`src/rtl/expr_eval_ctrl_if.sv`:
```
// Character-in / result-out handshake bundle for expr_eval_ctrl.
// The master drives characters and consumes results; the slave is the controller.
interface expr_eval_ctrl_if #(
  parameter int unsigned W = 16
);
  logic         in_valid;
  logic         in_ready;
  logic [7:0]   in_data;
  logic         res_valid;
  logic         res_ready;
  logic [W-1:0] res_data;
  logic         res_err;

  modport master (
    output in_valid, in_data, res_ready,
    input  in_ready, res_valid, res_data, res_err
  );

  modport slave (
    input  in_valid, in_data, res_ready,
    output in_ready, res_valid, res_data, res_err
  );
endinterface

```
`src/rtl/expr_eval_ctrl.sv`:
```
// Streaming '+'/'*' expression evaluator with '*' precedence; one result per '='.
// Define EXPR_MULTIDIGIT_EN to accept multi-digit decimal operands.
module expr_eval_ctrl #(
  parameter int unsigned W = 16
) (
  input  logic               clk,
  input  logic               clr,
  expr_eval_ctrl_if.slave    bus,
  output logic               busy
);

  typedef enum logic [2:0] {StStart, StNum, StOp, StErr, StDone} state_e;

  state_e       state_q, state_d;
  logic [W-1:0] sum_q, sum_d;
  logic [W-1:0] term_q, term_d;
  logic [W-1:0] num_q, num_d;
  logic [W-1:0] res_data_q, res_data_d;
  logic         res_err_q, res_err_d;
  logic         busy_q, busy_d;

  logic         xfer;
  logic         is_space, is_digit, is_plus, is_mul, is_eq;
  logic [W-1:0] digit;
  logic [W-1:0] prod;

  assign xfer     = bus.in_valid && bus.in_ready;
  assign is_space = bus.in_data == 8'h20;
  assign is_digit = (bus.in_data >= 8'h30) && (bus.in_data <= 8'h39);
  assign is_plus  = bus.in_data == 8'h2b;
  assign is_mul   = bus.in_data == 8'h2a;
  assign is_eq    = bus.in_data == 8'h3d;
  // Low nibble of an ASCII digit is its value.
  assign digit    = W'(bus.in_data[3:0]);
  assign prod     = term_q * num_q;

  always_ff @(posedge clk or posedge clr) begin
    if (clr) begin
      state_q    <= StStart;
      sum_q      <= '0;
      term_q     <= W'(1);
      num_q      <= '0;
      res_data_q <= '0;
      res_err_q  <= 1'b0;
      busy_q     <= 1'b0;
    end else begin
      state_q    <= state_d;
      sum_q      <= sum_d;
      term_q     <= term_d;
      num_q      <= num_d;
      res_data_q <= res_data_d;
      res_err_q  <= res_err_d;
      busy_q     <= busy_d;
    end
  end

  always_comb begin
    state_d    = state_q;
    sum_d      = sum_q;
    term_d     = term_q;
    num_d      = num_q;
    res_data_d = res_data_q;
    res_err_d  = res_err_q;
    busy_d     = busy_q;

    if (state_q == StDone) begin
      if (bus.res_ready) begin
        state_d    = StStart;
        sum_d      = '0;
        term_d     = W'(1);
        num_d      = '0;
        res_data_d = '0;
        res_err_d  = 1'b0;
        busy_d     = 1'b0;
      end
    end else if (xfer && !is_space) begin
      busy_d = 1'b1;
      if (is_digit) begin
        unique case (state_q)
          StStart, StOp: begin
            state_d = StNum;
            num_d   = digit;
          end
          StNum: begin
`ifdef EXPR_MULTIDIGIT_EN
            num_d = num_q * W'(10) + digit;
`else
            state_d = StErr;
`endif
          end
          default: ;
        endcase
      end else if (is_plus || is_mul) begin
        if (state_q == StNum) begin
          state_d = StOp;
          if (is_plus) begin
            sum_d  = sum_q + prod;
            term_d = W'(1);
          end else begin
            term_d = prod;
          end
        end else begin
          state_d = StErr;
        end
      end else if (is_eq) begin
        state_d = StDone;
        if (state_q == StNum) begin
          res_data_d = sum_q + prod;
          res_err_d  = 1'b0;
        end else begin
          res_data_d = '0;
          res_err_d  = 1'b1;
        end
      end else begin
        state_d = StErr;
      end
    end
  end

  assign bus.in_ready  = state_q != StDone;
  assign bus.res_valid = state_q == StDone;
  assign bus.res_data  = res_data_q;
  assign bus.res_err   = res_err_q;
  assign busy          = busy_q;

endmodule
```
`src/flat_wrapper.sv`:
```
// flat-port wrapper written by rule: the top's interface ports become plain ports
module expr_eval_ctrl_flat 
#(
  parameter int unsigned W = 16
)
  (clk, clr, busy, bus_in_valid, bus_in_data, bus_res_ready, bus_in_ready, bus_res_valid, bus_res_data, bus_res_err);
  expr_eval_ctrl_if #(.W(W)) bus_i ();
  input  logic clk;
  input  logic clr;
  output logic busy;
  input wire logic [$bits(bus_i.in_valid)-1:0] bus_in_valid;
  input wire logic [$bits(bus_i.in_data)-1:0] bus_in_data;
  input wire logic [$bits(bus_i.res_ready)-1:0] bus_res_ready;
  output wire logic [$bits(bus_i.in_ready)-1:0] bus_in_ready;
  output wire logic [$bits(bus_i.res_valid)-1:0] bus_res_valid;
  output wire logic [$bits(bus_i.res_data)-1:0] bus_res_data;
  output wire logic [$bits(bus_i.res_err)-1:0] bus_res_err;
  assign bus_i.in_valid = bus_in_valid;
  assign bus_i.in_data = bus_in_data;
  assign bus_i.res_ready = bus_res_ready;
  assign bus_in_ready = bus_i.in_ready;
  assign bus_res_valid = bus_i.res_valid;
  assign bus_res_data = bus_i.res_data;
  assign bus_res_err = bus_i.res_err;
  expr_eval_ctrl #(.W(W)) u_core (.clk(clk), .clr(clr), .bus(bus_i), .busy(busy));
endmodule
```
`config.mk`:
```
export PLATFORM = ihp-sg13g2
export DESIGN_NAME = expr_eval_ctrl_flat
export DESIGN_NICKNAME = d
export VERILOG_FILES = /design/src/rtl/expr_eval_ctrl_if.sv /design/src/rtl/expr_eval_ctrl.sv /design/src/flat_wrapper.sv
export SDC_FILE = /design/constraint.sdc
export NUM_CORES = 1
export LEC_CHECK = 0
export BUFFER_PORTS_ARGS = -buffer_cell sg13g2_buf_4
export CAP_MARGIN = 0
export CORE_MARGIN = 20
export CORE_UTILIZATION = 45
export DETAILED_ROUTE_END_ITERATION = 6
export RECOVER_POWER = 25
export SETUP_SLACK_MARGIN = 0.4
export SLEW_MARGIN = 30
export SYNTH_ARGS = -nofsm -noshare
export SYNTH_HDL_FRONTEND = slang
export SYNTH_SLANG_ARGS = --single-unit
```
`constraint.sdc`:
```
create_clock -name clk -period 4.8 [get_ports clk]
set_input_delay 0.72 -clock clk [delete_from_list [all_inputs] [get_ports clk]]
set_output_delay 0.72 -clock clk [all_outputs]
set_load 0.005 [all_outputs]
```
==> results.sh, run 1 <==
export IMPL_outcome="finished with violations"
export IMPL_failed_checks="fanout limit"
export IMPL_leakage_nw=837.1
export IMPL_slowest_delay_ps=330
export IMPL_clock_sinks=57
export IMPL_rsz0062_at_grt="false"
export IMPL_rows=41
export IMPL_taps=0
export IMPL_reg2reg_depth=18
export IMPL_crit_family="compound AO/OA/AOI/OAI gates"
export IMPL_cts_buffers=17
export IMPL_routedWlPerCell_um=23.15
export IMPL_antenna_found_initial=0
export IMPL_core_um2=24620
export IMPL_clkSlewWorstSetupHoldPaths_ps=30
export IMPL_mostFrequentLayoutCell="nand2_1"
export IMPL_drv_fanout=1
export IMPL_areaGrowthSynthToFinish_pct=5.589
export IMPL_max_cap_viol_count=0
export IMPL_r2r_end="u_core.bus.res_data[15]"
export IMPL_worst_pin_slew_ps=459.2
export IMPL_start_kind="flip-flop"
export IMPL_pre_cts_slack_ps=910.8
export IMPL_synth_comb_area_leader="simple AND/OR/NAND/NOR gates"
export IMPL_power_density_nw_per_um2=116.8
export IMPL_ir_drop_mv=3.777
export IMPL_finalHoldViolCount=0
export IMPL_grt_pass1_vias=6051
export IMPL_postCtsHoldBufs=0
export IMPL_critPathBufInv=1
export IMPL_slew_headroom_pct=81.69
export IMPL_die_h_um=199.4
export IMPL_r2r_start="u_core.term_q[2]"
export IMPL_synth_nets=921
export IMPL_wl_metal4_um=351
export IMPL_grt_total_usage_pct=7.291
export IMPL_nets=937
export IMPL_synth_compound_area_share_pct=20.75
export IMPL_cp_arrival_ps=4130
export IMPL_htree_levels=4
export IMPL_netlist_area_um2=11430
export IMPL_muxShareOfSynthArea_pct=1.906
export IMPL_clk_latency_ps=290
export IMPL_diodes=0
export IMPL_cts_tree="done"
export IMPL_critPathKind="flip-flop to flip-flop"
export IMPL_portBuffers=31
export IMPL_synthCells=909
export IMPL_dr_wl_metal3_um=10530
export IMPL_max_freq_mhz=252.6
export IMPL_dieArea_um2=39740
export IMPL_ios=32
export IMPL_cts_root_buf="buf_8"
export IMPL_synth_xor_area_share_pct=12.83
export IMPL_ant_nets=0
export IMPL_final_util_pct=49.00
export IMPL_ys_warn_count=1
export IMPL_period_share_pct=82.47
export IMPL_drc_errors=0
export IMPL_slew_violations=0
export IMPL_grt_max_degree=17
export IMPL_post_route_min_period_ps=3959
export IMPL_drive_gt1_share_pct=6.452
export IMPL_initial_utilization_pct=46.41
export IMPL_grt_overflow_total=0
export IMPL_synth_area_per_cell_um2=12.57
export IMPL_r2r_setup_slack_ps=840
export IMPL_ys_seq_area_share_pct=24.44
export IMPL_vias=6062
export IMPL_totalWireLength_um=21530
export IMPL_first_iter_violations=344
export IMPL_setup_viol=0
export IMPL_cp_endpoint="u_core.bus.res_data[15]"
export IMPL_yosys_cell_types_count=36
export IMPL_worstPathRequired_ps=4970
export IMPL_dr_pass1_iters=4
export IMPL_via_per_inst=6.518
export IMPL_grt_pass1_wl_um=35060
export IMPL_crit_top_cell="a221oi_1"
export IMPL_place_gp_congestion=0.4902
export IMPL_clockBufferDepth=2
export IMPL_hold_path_class="flip-flop to flip-flop"
export IMPL_timing_final_ws_setup_ps=841.2
export IMPL_critPathSlowestCell="a221oi_1"
export IMPL_crit_chain="buf_1 > a22oi_1 > o21ai_1 > xor2_1 > xnor2_1 > and3_1 > nor2_1 > a221oi_1 > or3_1 > a21oi_1 > or4_1 > a221oi_1 > a221oi_1 > a21o_2 > a221oi_1 > a21oi_2 > or4_1 > nand3_1"
export IMPL_cts_setup_buffers=0
export IMPL_hold_ws_ps=286.1
export IMPL_yosys_area_share_simple_pct=30.33
export IMPL_cts_repair_resized=0
export IMPL_fin_skew_ps=7.713
export IMPL_total_power_mw=1.410
export IMPL_endpoint_kind="flip-flop"
export IMPL_crit_start="u_core.term_q[2]"
export IMPL_critical_path_max_fanout=7
export IMPL_hpwl_um=16960
export IMPL_wl_metal2_um=10630
export IMPL_mostFrequentLayoutCells="nand2_1 (138), o21ai_1 (117), xnor2_1 (73)"
export IMPL_ys_ff_latch=57
export IMPL_cp_depth=18
export IMPL_die_x_um=199.4
export IMPL_setup_tns_ps=0
-- synth_stat cells --
cell / count / area, um2
a21o_1: 21 / 266.7
a21o_2: 1 / 14.52
a21oi_1: 47 / 426.4
a21oi_2: 3 / 43.55
a221oi_1: 22 / 319.3
a22oi_1: 22 / 238.7
and2_1: 30 / 272.2
and3_1: 14 / 177.8
and4_1: 4 / 58.06
buf_1: 48 / 348.4
buf_16: 5 / 226.8
buf_2: 12 / 108.9
buf_4: 8 / 116.1
buf_8: 5 / 117.9
dfrbpq_1: 57 / 2792
inv_1: 36 / 196.0
mux2_1: 12 / 217.7
nand2_1: 138 / 1002
nand2_2: 6 / 65.32
nand2b_1: 23 / 208.7
nand2b_2: 1 / 14.52
nand3_1: 28 / 254.0
nand3b_1: 5 / 63.50
nand4_1: 14 / 152.4
nor2_1: 45 / 326.6
nor2b_1: 16 / 145.2
nor3_1: 23 / 208.7
nor3_2: 1 / 16.33
nor4_1: 9 / 97.98
nor4_2: 1 / 21.77
o21ai_1: 117 / 1061
or2_1: 16 / 145.2
or3_1: 14 / 177.8
or4_1: 4 / 58.06
xnor2_1: 73 / 1060
xor2_1: 28 / 406.4
-- registers in the layout (all words and copies together) (netlist names) --
signal / flops
u_core.sum_q: 16
u_core.bus.res_data: 16
u_core.num_q: 4
u_core.bus.res_err: 1
u_core.term_q: 16
u_core.state_q: 3
u_core.busy: 1
-- per-stage QoR --
step	instances	instance area, um2
detailed placement	906	11280
finish	930	12070
global placement	906	11280
floorplan	909	11430
CTS	930	12070
global route	930	12070
-- power by group --
group	internal [mW]	switching [mW]
Clock	0.502	0.190
Sequential	0.645	0.00509
Combinational	0.0206	0.0455
-- worst register-to-register path: stages, from the launching register on --
cell and delay (ps):
dfrbpq_1 250, buf_1 190, a22oi_1 110, o21ai_1 250
xor2_1 190, xnor2_1 250, and3_1 200, nor2_1 100
a221oi_1 330, or3_1 240, a21oi_1 70, or4_1 180
a221oi_1 290, a221oi_1 220, a21o_2 210, a221oi_1 330
a21oi_2 140, or4_1 220, nand3_1 40
-- area by class of cell --
| class | count | area, um2 |
|---|---|---|
| fill | 1517 | 12560 |
| multi-input combinational | 738 | 7521 |
| timing repair buffer | 75 | 769.3 |
| clock inverter | 7 | 38.10 |
| inverter | 36 | 196.0 |
| clock buffer | 17 | 749.3 |
| sequential | 57 | 2792 |
-- per-layer routing --
| layer | up-vias | share of wire (%) | global-route usage, % |
|---|---|---|---|
| Metal1 | 3185 | - | - |
| Metal2 | 2784 | 49 | 16.72 |
| Metal3 | 91 | 49 | 12.83 |
| Metal4 | 2 | 1.6 | 0 |
| Metal5 | - | 0.051 | 0 |
-- kinds of logic after synthesis --
kind of cell | Yosys count
AO/OA/AOI/OAI | 233
multiplexers | 12
AND/OR/NAND/NOR | 392
flip-flops | 57
buffers and inverters | 114
XOR/XNOR | 101
-- how the worst min path moves through the flow --
| stage | startpoint | endpoint | slack (ps) | cells past startpoint |
|---|---|---|---|---|
| finish | u_core.bus.res_data[9] | u_core.bus.res_data[9] | 290 | 2 |
| global placement | u_core.bus.res_data[14] | u_core.bus.res_data[14] | 280 | 2 |
| detailed placement | u_core.bus.res_data[3] | u_core.bus.res_data[3] | 280 | 2 |
| global route | u_core.bus.res_data[9] | u_core.bus.res_data[9] | 300 | 2 |
| floorplan | u_core.term_q[15] | u_core.term_q[15] | 260 | 2 |
| CTS | u_core.bus.res_data[11] | u_core.bus.res_data[11] | 290 | 2 |
No activity file was read; power rests on OpenSTA's default activity.
==> inputs of run 2 (changes only) <==
==> constraint.sdc (replaced) <==
create_clock -name clk -period 3.6 [get_ports clk]
set_input_delay 0.54 -clock clk [delete_from_list [all_inputs] [get_ports clk]]
set_output_delay 0.54 -clock clk [all_outputs]
set_load 0.005 [all_outputs]
==> results.sh, run 2 (synthesis results as in run 1) <==
export IMPL_outcome="finished with violations"
export IMPL_layout_cells_non_filler=1059
export IMPL_clk_latency_ps=300
export IMPL_grt_pass1_vias=6451
export IMPL_clock_sinks=57
export IMPL_vias=6580
export IMPL_areaGrowthSynthToFinish_pct=16.21
export IMPL_clkSlewWorstSetupHoldPaths_ps=30
export IMPL_crit_top_cell="buf_1"
export IMPL_power_density_nw_per_um2=142.8
export IMPL_dieArea_um2=39740
export IMPL_slowest_delay_ps=230
export IMPL_cts_buffers=17
export IMPL_max_freq_mhz=300.5
export IMPL_antenna_found_initial=0
export IMPL_place_gp_congestion=0.4865
export IMPL_setup_viol=0
export IMPL_clockBufferDepth=2
export IMPL_p_seq_share_pct=46.1
export IMPL_slew_violations=0
export IMPL_fillerInstances=1476
export IMPL_mostFrequentLayoutCells="buf_1 (139), nand2_1 (132), o21ai_1 (117)"
export IMPL_p_clk_share_pct=48.5
export IMPL_failed_checks="fanout limit"
export IMPL_hold_ws_ps=283.4
export IMPL_dr_pass1_iters=4
export IMPL_via_per_inst=6.213
export IMPL_ios=32
export IMPL_grt_max_degree=17
export IMPL_final_util_pct=53.93
export IMPL_period_share_pct=92.45
export IMPL_grt_pass1_wl_um=36900
export IMPL_htree_levels=4
export IMPL_rows=41
export IMPL_switching_share_pct=16.95
export IMPL_hold_path_class="flip-flop to flip-flop"
export IMPL_crit_family="buffers and inverters"
export IMPL_hpwl_um=17150
export IMPL_taps=0
export IMPL_p_switching_mw=0.3215
export IMPL_slew_headroom_pct=79.65
export IMPL_grt_total_usage_pct=7.740
export IMPL_leakage_nw=776.8
export IMPL_die_x_um=199.4
export IMPL_rsz0062_at_grt="true"
export IMPL_start_kind="flip-flop"
export IMPL_drv_fanout=1
export IMPL_post_route_min_period_ps=3328
export IMPL_critPathBufInv=28
export IMPL_core_um2=24620
export IMPL_endpoint_kind="flip-flop"
export IMPL_routedWlPerCell_um=21.75
export IMPL_diodes=0
export IMPL_mostFrequentLayoutCell="buf_1"
export IMPL_initial_utilization_pct=46.41
export IMPL_fin_skew_ps=6.497
export IMPL_drive_gt1_share_pct=12.18
export IMPL_p_comb_share_pct=5.3
export IMPL_wl_metal4_um=668
export IMPL_grt_overflow_total=0
export IMPL_wl_metal2_um=11770
export IMPL_worstPathRequired_ps=3770
export IMPL_dp_cells=925
export IMPL_drc_errors=0
export IMPL_die_h_um=199.4
export IMPL_dr_wl_metal3_um=10590
export IMPL_ant_nets=0
export IMPL_cts_tree="done"
export IMPL_portBuffers=31
export IMPL_first_iter_violations=341
export IMPL_critPathKind="flip-flop to flip-flop"
export IMPL_cts_root_buf="buf_8"
export IMPL_p_int_mw=1.575
export IMPL_setup_tns_ps=0
export IMPL_critPathSlowestCell="a221oi_1"
export IMPL_max_cap_viol_count=0
export IMPL_nets=1066
export IMPL_postCtsHoldBufs=0
export IMPL_ir_drop_mv=4.218
export IMPL_totalWireLength_um=23030
export IMPL_critical_path_max_fanout=6
export IMPL_cp_arrival_ps=3500
export IMPL_worst_pin_slew_ps=510.3
export IMPL_finalHoldViolCount=0
[run 2: power by group through the flow]
stage          clock, mW  combinational [mW]  sequential, mW
3_3_place_gp           0              0.0820           0.879
5_1_grt            0.959               0.110           0.876
3_5_place_dp           0              0.0813           0.879
4_1_cts            0.929              0.0851           0.874
2_1_floorplan          0               0.112           0.873
6_report           0.920               0.101           0.875
[run 2: worst register-to-register path, delay by kind of cell (launching register included)]
family	cells	stage delay (ps)
XOR/XNOR	2	360
buffers and inverters	28	1920
flip-flops	1	220
AO/OA/AOI/OAI	6	700
[run 2: metrics by stage]
stage | area, um2 | worst slack [ps] | power, mW
after floorplan | 11430 | 581.1 | 0.9851
after global placement | 11420 | 61.15 | 0.9607
after detailed placement | 11420 | 70.67 | 0.9604
after CTS | 12790 | 399.3 | 1.888
after global routing | 13280 | 87.54 | 1.946
final | 13280 | 271.8 | 1.897
[run 2: final timing paths]
kind	from	to	slack (ps)	cells past startpoint
min in group asynchronous	clr	u_core.sum_q[15]	740	2
worst max register to register	u_core.num_q[2]	u_core.term_q[6]	270	36
worst min-delay path	u_core.term_q[15]	u_core.term_q[15]	280	2
max in group asynchronous	clr	u_core.sum_q[0]	2140	5
worst min register to register	u_core.term_q[15]	u_core.term_q[15]	280	2
worst max-delay path	u_core.num_q[2]	u_core.term_q[6]	270	36
[run 2: timing repair]
action | CTS | global route
endpoints found under the hold margin | 0 | 0
pin swaps | 34 | 53
gates resized for setup | 29 | 32
setup buffers | 65 | 45
setup endpoints to repair | 8 | 13
[run 2: per-layer routing]
layer	share of wire (%)	up-vias	track usage, %
Metal5	0.035	-	0
Metal4	2.9	2	0.05627
Metal3	46	150	13.24
Metal2	51	2974	18.19
Metal1	-	3454	-
[run 2: final cells by class]
type                            instances  area, um2  area share (%)
Timing Repair Buffer                  204       1849           13.92
Clock inverter                          7      38.10          0.2869
Clock buffer                           17      749.3           5.643
Sequential cell                        57       2807           21.14
Multi-Input combinational cell        738       7640           57.54
Inverter                               36      196.0           1.476
==> inputs of run 3 (changes only) <==
--- a/config.mk
+++ b/config.mk
@@ -5,11 +5,11 @@
 export SDC_FILE = /design/constraint.sdc
 export NUM_CORES = 1
 export LEC_CHECK = 0
-export BUFFER_PORTS_ARGS = -buffer_cell sg13g2_buf_4
 export CAP_MARGIN = 0
 export CORE_MARGIN = 20
 export CORE_UTILIZATION = 45
 export DETAILED_ROUTE_END_ITERATION = 6
+export DONT_BUFFER_PORTS = 1
 export RECOVER_POWER = 25
 export SETUP_SLACK_MARGIN = 0.4
 export SLEW_MARGIN = 30
==> results.sh, run 3 (synthesis results as in run 1) <==
export IMPL_outcome="finished with violations"
export IMPL_failed_checks="fanout limit"
export IMPL_setup_tns_ps=0
export IMPL_cp_arrival_ps=3650
export IMPL_slew_violations=0
export IMPL_hold_start="u_core.term_q[15]"
export IMPL_p_clk_share_pct=48.4
export IMPL_mostFrequentLayoutCells="nand2_1 (133), buf_1 (126), o21ai_1 (117)"
export IMPL_metal2_usage_pct=18.51
export IMPL_worst_pin_slew_ps=478.5
export IMPL_reg2reg_depth=35
export IMPL_die_h_um=199.4
export IMPL_portBuffers=0
export IMPL_setup_viol=0
export IMPL_r2r_start="u_core.num_q[1]"
export IMPL_core_um2=24620
export IMPL_p_seq_share_pct=46.5
export IMPL_r2r_setup_slack_ps=100
export IMPL_crit_top_cell="buf_2"
export IMPL_finalHoldViolCount=0
export IMPL_taps=0
export IMPL_slew_headroom_pct=80.91
export IMPL_clkSlewWorstSetupHoldPaths_ps=30
export IMPL_max_freq_mhz=286.0
export IMPL_ant_nets=0
export IMPL_endpoint_kind="flip-flop"
export IMPL_post_route_min_period_ps=3497
export IMPL_die_x_um=199.4
export IMPL_p_int_mw=1.574
export IMPL_timing_final_ws_setup_ps=102.9
export IMPL_power_density_nw_per_um2=146.1
export IMPL_whs_endpoint="u_core.term_q[15]"
export IMPL_drive_gt1_share_pct=10.50
export IMPL_max_cap_viol_count=0
export IMPL_grt_max_degree=17
export IMPL_drc_errors=0
export IMPL_dieArea_um2=39740
export IMPL_drv_fanout=1
export IMPL_antenna_found_initial=0
export IMPL_nets=1036
export IMPL_critPathKind="flip-flop to flip-flop"
export IMPL_vias=6432
export IMPL_via_per_inst=6.251
export IMPL_place_gp_congestion=0.4831
export IMPL_critPathBufInv=24
export IMPL_ir_drop_mv=2.587
export IMPL_hold_path_class="flip-flop to flip-flop"
export IMPL_period_share_pct=97.14
export IMPL_busiest_layer="Metal2"
export IMPL_first_iter_violations=267
export IMPL_total_power_mw=1.883
export IMPL_fillerInstances=1463
export IMPL_use_metal4_pct=0.01125
export IMPL_grt_overflow_total=0
export IMPL_totalWireLength_um=22920
export IMPL_postCtsHoldBufs=0
export IMPL_diodes=0
export IMPL_grt_pass1_wl_um=36790
export IMPL_pre_cts_slack_ps=-42.35
export IMPL_hpwl_um=16990
export IMPL_routedWlPerCell_um=22.27
export IMPL_worstPathRequired_ps=3760
export IMPL_rows=41
export IMPL_initial_utilization_pct=46.41
export IMPL_mostFrequentLayoutCell="nand2_1"
export IMPL_critPathSlowestCell="dfrbpq_2"
export IMPL_r2r_end="u_core.sum_q[7]"
export IMPL_areaGrowthSynthToFinish_pct=12.77
export IMPL_cts_buffers=17
export IMPL_p_switching_mw=0.3080
export IMPL_grt_total_usage_pct=7.676
export IMPL_clockBufferDepth=2
export IMPL_critical_path_max_fanout=8
export IMPL_rsz0062_at_grt="true"
export IMPL_cts_root_buf="buf_8"
export IMPL_htree_levels=4
export IMPL_use_metal3_pct=12.79
export IMPL_p_comb_share_pct=5.1
export IMPL_clock_sinks=57
export IMPL_dp_cells=903
export IMPL_cp_depth=35
export IMPL_ios=32
export IMPL_leakage_nw=799.3
export IMPL_crit_family="buffers and inverters"
export IMPL_layout_cells_non_filler=1029
export IMPL_slowest_delay_ps=230
export IMPL_switching_share_pct=16.36
export IMPL_hold_path_depth=2
export IMPL_grt_pass1_vias=6284
export IMPL_final_util_pct=52.33
export IMPL_start_kind="flip-flop"
export IMPL_dr_pass1_iters=4
export IMPL_clk_latency_ps=290
export IMPL_fin_skew_ps=5.426
export IMPL_cts_tree="done"
-- run 3: cell count changes in the layout (fill, tap and decap cells not counted), moves of 2 or more --
cell,before,now
a21oi_1,41,43
buf_1,139,126
nor3_1,19,21
buf_4,37,7
a21oi_2,9,7
buf_8,4,7
buf_2,24,35
nor3_2,5,3
-- run 3: worst max-delay path by stage --
| stage | end | slack [ps] | start |
|---|---|---|---|
| after floorplan | u_core.bus.res_data[15] | 580 | u_core.num_q[2] |
| final | u_core.sum_q[7] | 100 | u_core.num_q[1] |
| after detailed placement | u_core.bus.res_data[14] | -40 | u_core.num_q[2] |
| after global placement | u_core.sum_q[15] | -20 | u_core.num_q[2] |
| after global routing | u_core.sum_q[7] | -100 | u_core.num_q[1] |
| after CTS | u_core.bus.res_data[14] | 400 | u_core.num_q[1] |
-- run 3: stage by stage --
stage | hold WS, ps | cell area, um2
after floorplan | 262.7 | 11430
after global placement | 272.8 | 11050
after detailed placement | 275.9 | 11050
after CTS | 283.2 | 12600
after global routing | 311.4 | 12890
final | 283.5 | 12890
-- run 3: routing by layer --
layer   vias up  part of all wire (%)  routed length (um)
Metal1     3386                     -                   -
Metal2     2908                    51               11740
Metal3      138                    46               10520
Metal4        0                   2.9                 655
Metal5        -                     0                   0
-- run 3: what timing repair did --
| item | CTS | global route |
|---|---|---|
| pin swaps | 54 | 33 |
| setup endpoints to repair | 7 | 13 |
| setup buffers | 78 | 24 |
| gates resized for setup | 37 | 27 |
-- run 3: power groups by stage --
stage                     registers (mW)  clock network [mW]  logic (mW)
final                              0.876               0.910      0.0965
after CTS                          0.876               0.921      0.0923
after global placement             0.879                   0      0.0754
after global routing               0.877               0.950       0.104
after detailed placement           0.879                   0      0.0754
after floorplan                    0.873                   0       0.112
-- run 3: cell type report --
class	count	area [um2]	area share [%]
Multi-Input combinational cell	738	7619	59.12
Sequential cell	57	2807	21.78
Timing Repair Buffer	174	1475	11.45
Clock buffer	17	749.3	5.815
Inverter	36	197.8	1.535
Clock inverter	7	38.10	0.2957
-- run 3: worst min-delay path: cells and delay by family, from the launching register on --
family	cells	cell delay, ps
flip-flops	1	170
AND/OR/NAND/NOR	1	40
AO/OA/AOI/OAI	1	40
